<file path="config.mk">
export PLATFORM = asap7
export DESIGN_NAME = fft256_share_sched
export DESIGN_NICKNAME = d
export VERILOG_FILES = /design/src/rtl/fft256_share_sched.sv
export SDC_FILE = /design/constraint.sdc
export NUM_CORES = 1
export LEC_CHECK = 0
export ABC_CLOCK_PERIOD_IN_PS = 590
export BUFFER_PORTS_ARGS = -buffer_cell BUFx2_ASAP7_75t_R
export CAP_MARGIN = 10
export CORE_AREA = 0.5 0.5 11.7 11.9
export CORNER = BC
export CTS_CLUSTER_SIZE = 8
export DETAILED_ROUTE_END_ITERATION = 7
export DIE_AREA = 0 0 12.2 12.4
export GPL_ROUTABILITY_DRIVEN = 0
export PLACE_DENSITY_LB_ADDON = 0.3
export SLEW_MARGIN = 20
export SYNTH_ARGS = -nofsm -noshare
export SYNTH_HDL_FRONTEND = slang
export SYNTH_SLANG_ARGS = --single-unit
</file>
<file path="constraint.sdc">
# times in ps, capacitances in fF
create_clock -name clk -period 590 [get_ports clk]
set_clock_uncertainty 5 [all_clocks]
set_input_delay 59 -clock clk [delete_from_list [all_inputs] [get_ports clk]]
set_output_delay 59 -clock clk [all_outputs]
set_load 0.5 [all_outputs]
</file>
<file path="src/rtl/fft256_share_sched.sv">
// fft256_share_sched: round-robin time-sharing of a single FFT_256 core
// between a forward requester and an inverse requester, one frame at a time.
// INV frames use the conjugation trick: conj on input, conj + scale on output.
module fft256_share_sched #(
  parameter int unsigned N           = 256,
  parameter int unsigned SCALE_SHIFT = 8,
  parameter int unsigned TIMEOUT     = 1024
) (
  input  logic               clk,
  input  logic               rst_n,
  input  logic               req_fwd,
  input  logic               req_inv,
  output logic               gnt_fwd,
  output logic               gnt_inv,
  input  logic               s_valid,
  input  logic signed [15:0] s_real,
  input  logic signed [15:0] s_img,
  output logic               core_in_valid,
  output logic signed [15:0] core_x_real,
  output logic signed [15:0] core_x_img,
  input  logic               core_out_valid,
  input  logic signed [15:0] core_y_real,
  input  logic signed [15:0] core_y_img,
  output logic               y_valid,
  output logic signed [15:0] y_real,
  output logic signed [15:0] y_img,
  output logic               y_is_inv,
  output logic               y_last,
  output logic               busy,
  output logic               err_gap,
  output logic               err_timeout
);

  localparam int unsigned CW = $clog2(N);
  localparam int unsigned TW = $clog2(TIMEOUT + 1);

  typedef enum logic [2:0] {
    S_IDLE,
    S_LOAD,
    S_WAIT,
    S_DRAIN,
    S_FLUSH
  } state_t;

  state_t          state_q, state_d;
  logic [CW-1:0]   cnt_q, cnt_d;
  logic [TW-1:0]   tmo_q, tmo_d;
  logic            inv_q, inv_d;          // owner of the current frame
  logic            pref_inv_q, pref_inv_d; // round-robin pointer
  logic            err_gap_q, err_gap_d;
  logic            err_tmo_q, err_tmo_d;
  logic            y_valid_q, y_is_inv_q, y_last_q;
  logic signed [15:0] y_real_q, y_img_q;

  logic            take;      // capture a core result beat this cycle
  logic            take_last; // captured beat is sample N-1
  logic            pick_inv;
  logic            in_load;

  logic signed [15:0] x_img_conj;
  logic signed [15:0] y_real_d, y_img_d;
  logic signed [16:0] img_neg;

  // Next-state, counters, arbitration and error pulses
  always_comb begin
    state_d    = state_q;
    cnt_d      = cnt_q;
    tmo_d      = tmo_q;
    inv_d      = inv_q;
    pref_inv_d = pref_inv_q;
    err_gap_d  = 1'b0;
    err_tmo_d  = 1'b0;
    take       = 1'b0;
    take_last  = 1'b0;
    pick_inv   = req_inv && (!req_fwd || pref_inv_q);
    unique case (state_q)
      S_IDLE: begin
        cnt_d = '0;
        tmo_d = '0;
        if (req_fwd || req_inv) begin
          inv_d      = pick_inv;
          pref_inv_d = !pick_inv;
          state_d    = S_LOAD;
        end
      end
      S_LOAD: begin
        if (s_valid) begin
          if (cnt_q == CW'(N - 1)) begin
            cnt_d   = '0;
            tmo_d   = '0;
            state_d = S_WAIT;
          end else begin
            cnt_d = cnt_q + CW'(1);
          end
        end else if (cnt_q != '0) begin
          err_gap_d = 1'b1;
          cnt_d     = '0;
          tmo_d     = '0;
          state_d   = S_FLUSH;
        end
      end
      S_WAIT: begin
        if (core_out_valid) begin
          take    = 1'b1;
          cnt_d   = CW'(1);
          state_d = S_DRAIN;
        end else if (tmo_q == TW'(TIMEOUT - 1)) begin
          err_tmo_d = 1'b1;
          state_d   = S_IDLE;
        end else begin
          tmo_d = tmo_q + TW'(1);
        end
      end
      S_DRAIN: begin
        if (core_out_valid) begin
          take = 1'b1;
          if (cnt_q == CW'(N - 1)) begin
            take_last = 1'b1;
            cnt_d     = '0;
            state_d   = S_IDLE;
          end else begin
            cnt_d = cnt_q + CW'(1);
          end
        end
      end
      S_FLUSH: begin
        // A full frame of discarded beats ends the flush early without error
        if (core_out_valid && cnt_q == CW'(N - 1)) begin
          cnt_d   = '0;
          state_d = S_IDLE;
        end else if (tmo_q == TW'(TIMEOUT - 1)) begin
          err_tmo_d = 1'b1;
          cnt_d     = '0;
          state_d   = S_IDLE;
        end else begin
          tmo_d = tmo_q + TW'(1);
          if (core_out_valid) begin
            cnt_d = cnt_q + CW'(1);
          end
        end
      end
      default: state_d = S_IDLE;
    endcase
  end

  // Input path: owner's samples go to the core only while loading
  always_comb begin
    in_load       = (state_q == S_LOAD);
    x_img_conj    = (s_img == 16'sh8000) ? 16'sh7FFF : -s_img;
    core_in_valid = in_load && s_valid;
    core_x_real   = in_load ? s_real : '0;
    core_x_img    = '0;
    if (in_load) begin
      core_x_img = inv_q ? x_img_conj : s_img;
    end
  end

  // Output path: conjugate and scale for INV frames, pass FWD frames through
  always_comb begin
    img_neg  = -{core_y_img[15], core_y_img};
    y_real_d = core_y_real;
    y_img_d  = core_y_img;
    if (inv_q) begin
      y_real_d = core_y_real >>> SCALE_SHIFT;
      y_img_d  = 16'(img_neg >>> SCALE_SHIFT);
    end
  end

  // State, counters and registered result outputs
  always_ff @(posedge clk) begin
    if (!rst_n) begin
      state_q    <= S_IDLE;
      cnt_q      <= '0;
      tmo_q      <= '0;
      inv_q      <= 1'b0;
      pref_inv_q <= 1'b0;
      err_gap_q  <= 1'b0;
      err_tmo_q  <= 1'b0;
      y_valid_q  <= 1'b0;
      y_real_q   <= '0;
      y_img_q    <= '0;
      y_is_inv_q <= 1'b0;
      y_last_q   <= 1'b0;
    end else begin
      state_q    <= state_d;
      cnt_q      <= cnt_d;
      tmo_q      <= tmo_d;
      inv_q      <= inv_d;
      pref_inv_q <= pref_inv_d;
      err_gap_q  <= err_gap_d;
      err_tmo_q  <= err_tmo_d;
      y_valid_q  <= take;
      y_real_q   <= take ? y_real_d : '0;
      y_img_q    <= take ? y_img_d : '0;
      y_is_inv_q <= take && inv_q;
      y_last_q   <= take_last;
    end
  end

  assign gnt_fwd     = (state_q == S_LOAD) && !inv_q;
  assign gnt_inv     = (state_q == S_LOAD) && inv_q;
  assign busy        = (state_q != S_IDLE);
  assign err_gap     = err_gap_q;
  assign err_timeout = err_tmo_q;
  assign y_valid     = y_valid_q;
  assign y_real      = y_real_q;
  assign y_img       = y_img_q;
  assign y_is_inv    = y_is_inv_q;
  assign y_last      = y_last_q;

endmodule

</file>
# After elaboration in Yosys (flattened, before gate mapping)
# Cells that the tools add are included.
# totals
ff_bits,61
input_bits,70
output_inout_bits,73
wordCells,98
# classes
n_addsub,4
eq_ne,16
muxes,40
n_bitwise,2
n_reduce_logical,24
# op_table
operator,n
2-to-1 mux 16 bit,5
2-to-1 mux 11 bit,6
2-to-1 mux 8 bit,8
one-hot mux 11 bit (4 select lines),1
one-hot mux 8 bit (5 select lines),1
2-to-1 mux 3 bit,9
negation 17 bit,1
"equality test 16 bit, second input constant",1
negation 16 bit,1
2-to-1 mux 15 bit,1
one-hot mux 3 bit (5 select lines),1
AND reduction 5 bit,3
"!= test 2 bit, second input constant",6
"adder 11 x 1 -> 11 bit, second input constant",1
"equality test 11 x 10 -> 1 bit, second input constant",1
"adder 8 x 1 -> 8 bit, second input constant",1
"equality test 8 bit, second input constant",1
nonzero test 8 bit,1
2-to-1 mux 1 bit,7
"equality test 3 x 2 -> 1 bit, second input constant",2
logical AND 1 bit,6
"!= test 3 x 2 -> 1 bit, second input constant",2
nonzero test 5 bit,1
"!= test 4 bit, second input constant",1
13 further kinds,18

# Longest topological paths before layout
# logic_depth
word_depth,5
depth_mapped,9
mapped_depth_nobuf,6

# Least setup slack after synthesis
# OpenSTA, ideal clock, no wires.
# synth_timing
path_kind,in2out
startpoint,input port s_img[4]
endpoint,output port core_x_img[14]
arrival_ps,222.8
required_ps,526.0
slack_ps,303.2
path_stages,6
n_path_buf,0
path_cell_list,OR5x1 > OR5x1 > OR3x1 > OR2x2 > AO21x1 > OA211x2
# synth_via
elab_chain_len,4
word_cells_on_any_way,5
cone_classes,1 x add/sub; 1 x eq/ne; 3 x mux
# synth_rtl
element,line_no,text
"start, declared",17,"input logic signed [15:0] s_img,"
negation 16 bit / equality test 16 bit (equally long branches),149,x_img_conj = (s_img == 16'sh8000) ? 16'sh7FFF : -s_img;
2-to-1 mux 16 bit (*),149,
2-to-1 mux 16 bit (*),154,core_x_img = inv_q ? x_img_conj : s_img;
2-to-1 mux 16 bit (*),153,if (in_load) begin
"end, declared",20,"output logic signed [15:0] core_x_img,"
# Mark *: on every way between the ends. The rest lies on a longest branch, timed or not.

# Worst setup path after layout
# layout_timing
startpoint,register inv_q
endpoint,output port core_x_img[1]
# layout_via
elab_chain_len,2
# layout_rtl
element,line_no,text
"start, declared",48,"logic inv_q, inv_d;"
"start signal, assigned",188,inv_q <= inv_d;
2-to-1 mux 16 bit,154,
2-to-1 mux 16 bit,153,
# No other way between the ends.

==> reports/qor.yml <==
end_kind: "output pin"
cts_resized: 0
hp-class: "in -> reg"
critPathKind: "reg -> out"
yosys.area_share.simple_pct: 30.0
setup_viol: 0
finalNonFillerCells: 689
grt_pass1_vias: 4046
worstSetupStartpointType: "flop"
synth_top_cells_by_count: "INVx1 (78), DFFHQNx1 (61), AND2x2 (55)"
placed_cell_area_um2: 64.7
worstMarginPinSlew_ps: 193
cts-htree-levels: 3
finalCritPeriodShare_pct: 76.5
die_w_um: 12.2
synth_cell_types: 31
route.vias.total: 4403
postCtsSetupBuffers: 0
ys_ff_latch: 61
grt_max_degree: 40
row_count: 42
antennaDiodeCount: 0
dp.cells: 673
grt_setup_unrepaired: "no"
maxCapViolCount: 0
core-area_um2: 126
clkSlewWorstSetupHoldPaths_ps: 16
peakVddDrop_mv: 4.74
drive_gt1_share_pct: 46.9
die_y_um: 12.4
synth.avg_cell_area_um2: 0.114
synth.most_common_cell: "INVx1"
vias_per_cell: 6.39
hold_violations: 0
cts_tree: "built"
yosysTopAreaCell: "DFFHQNx1"
max-slew-margin-rel_pct: 39.7
syn_inst: 474
ys_warn_count: 1
yosysSeqAreaShare_pct: 33.0
async_flop_share_pct: 0
synthesis.nets: 544
required_ps: 526
wl_per_cell_um: 1.63
crit_fanout: 39
reg2reg_slack_ps: 249
ys.flop_type: "DFFHQNx1"
clk_latency_ps: 48
synth_comb_area_leader: "simple AND/OR/NAND/NOR gates"
area_growth_pct: 24.8
dp_hpwl_um: 861
numCtsBuffers: 9
synth-xor-area-share_pct: 5.06
synth_fa_ha_area_share_pct: 0
power_density_nw_per_um2: 10100
track_usage_pct: 9.11
grt_pass1_wl_um: 1780
arrival_ps: 387
overflow: 0
nets: 670
numClockSinks: 61
drc: 0
finalMaxSlewViolations: 0
synth_area_um2: 53.9
io_pins: 143
dieArea_um2: 151
yosys.area.top_type_share_pct: 33.0
portBuffers: 142
fmax_ghz: 2.22
ant_nets: 0
final_area_um2: 67.3
firstDrtPassIters: 4
cts_hold_buf: 0
fin_ws_ps: 139
drtIter0Drc: 94
start_util_pct: 42.7
leakage_nw: 45.0
dp_slack_ps: 196
setup_tns_ps: 0
ys_top_cells_by_area: "DFFHQNx1 (33%), AND2x2 (8.9%), AO21x1 (7.8%), OA21x2 (7.0%), INVx1 (6.3%)"
wl_um: 1120
fin_crit_ps: 451
synth_compound_area_share_pct: 21.8
cts-root-buf: "BUFx4"
clock_path_buffers: 2
status: "completed"
[flip-flops by register name (all words and copies together) (netlist names)]
signal and cells:
y_valid 1, cnt_q 8, y_is_inv 1, pref_inv_q 1, inv_q 1, err_timeout 1, state_q 3, tmo_q 11
y_last 1, y_img 16, y_real 16, err_gap 1
[metal layers]
layer | vias to the layer above | track usage (%) | wire length (um)
M7 | - | 0 | 0
M6 | 0 | 0 | 0
M5 | 0 | 4.57 | 68
M4 | 82 | 3.06 | 107
M3 | 281 | 17.7 | 523
M2 | 2188 | 19.3 | 421
M1 | 1852 | - | -
[logic make-up (layout without fill, tap and decap cells)]
family          Yosys count  count (layout)
xor+xnor                 17              17
flops                    61              61
compound gates          116             116
simple gates            175             175
buf+inv                 105             236
[placed cells by master (no fill, tap or decap), types with 2 or more instances in the layout]
| master | Yosys | layout |
|---|---|---|
| AND3x1 | 38 | 38 |
| AND2x2 | 55 | 55 |
| BUFx24 | 0 | 3 |
| OR2x4 | 2 | 2 |
| OR2x2 | 5 | 5 |
| OA21x2 | 37 | 37 |
| INVx1 | 78 | 78 |
| NOR2x1 | 12 | 12 |
| OAI21x1 | 5 | 5 |
| AND5x1 | 5 | 5 |
| AND4x1 | 11 | 11 |
| XNOR2x2 | 10 | 10 |
| OR5x1 | 5 | 5 |
| BUFx4f | 0 | 2 |
| BUFx4 | 0 | 9 |
| OA211x2 | 7 | 7 |
| XOR2x2 | 7 | 7 |
| NAND2x1 | 13 | 13 |
| INVx3 | 0 | 2 |
| DFFHQNx1 | 61 | 61 |
| AO32x1 | 10 | 10 |
| NOR3x1 | 2 | 2 |
| AOI21x1 | 5 | 5 |
| AO21x1 | 48 | 48 |
| OR4x1 | 11 | 11 |
| OR3x1 | 14 | 14 |
| BUFx2 | 25 | 142 |
[where the power goes]
group / leakage (nW) / switching, W / internal [W]
Clock: 2.33 / 0.0000618 / 0.000113
Sequential: 10.0 / 0.0000198 / 0.000177
Combinational: 32.6 / 0.000145 / 0.000161
Total: 45.0 / 0.000227 / 0.000452
[worst max-delay path, cell delays in order (launching register included)]
cell and delay, ps:
DFFHQNx1 110, INVx1 118, NAND2x1 37, XNOR2x2 29, OA21x2 16, BUFx2 13
[stage by stage]
stage | utilization, % | hold slack [ps] | power (W)
after global placement | 51.3 | 46.0 | 0.000506
after global routing | 53.3 | 18.1 | 0.000701
final | 53.3 | 20.7 | 0.000679
after detailed placement | 51.3 | 46.8 | 0.000508
after floorplan | - | 42.7 | 0.000450
after CTS | 53.3 | 19.9 | 0.000680
[final cells by class]
type / instances / area, um2
well taps: 84 / 2.45
inverters: 78 / 3.41
clock inverters: 2 / 0.146
clock buffers: 14 / 2.46
repair buffers: 142 / 10.4
multi-input cells: 308 / 30.7
fillers: 677 / 58.9
flip-flops and latches: 61 / 17.8
[final timing paths]
path,to,start,cells after the start
worst min register to register,y_last,cnt_q[7],2
worst max-delay path,core_x_img[1],inv_q,5
worst min-delay path,y_real[15],core_y_real[15],2
worst max register to register,y_img[11],inv_q,4
(Power assumes the default switching activity.)
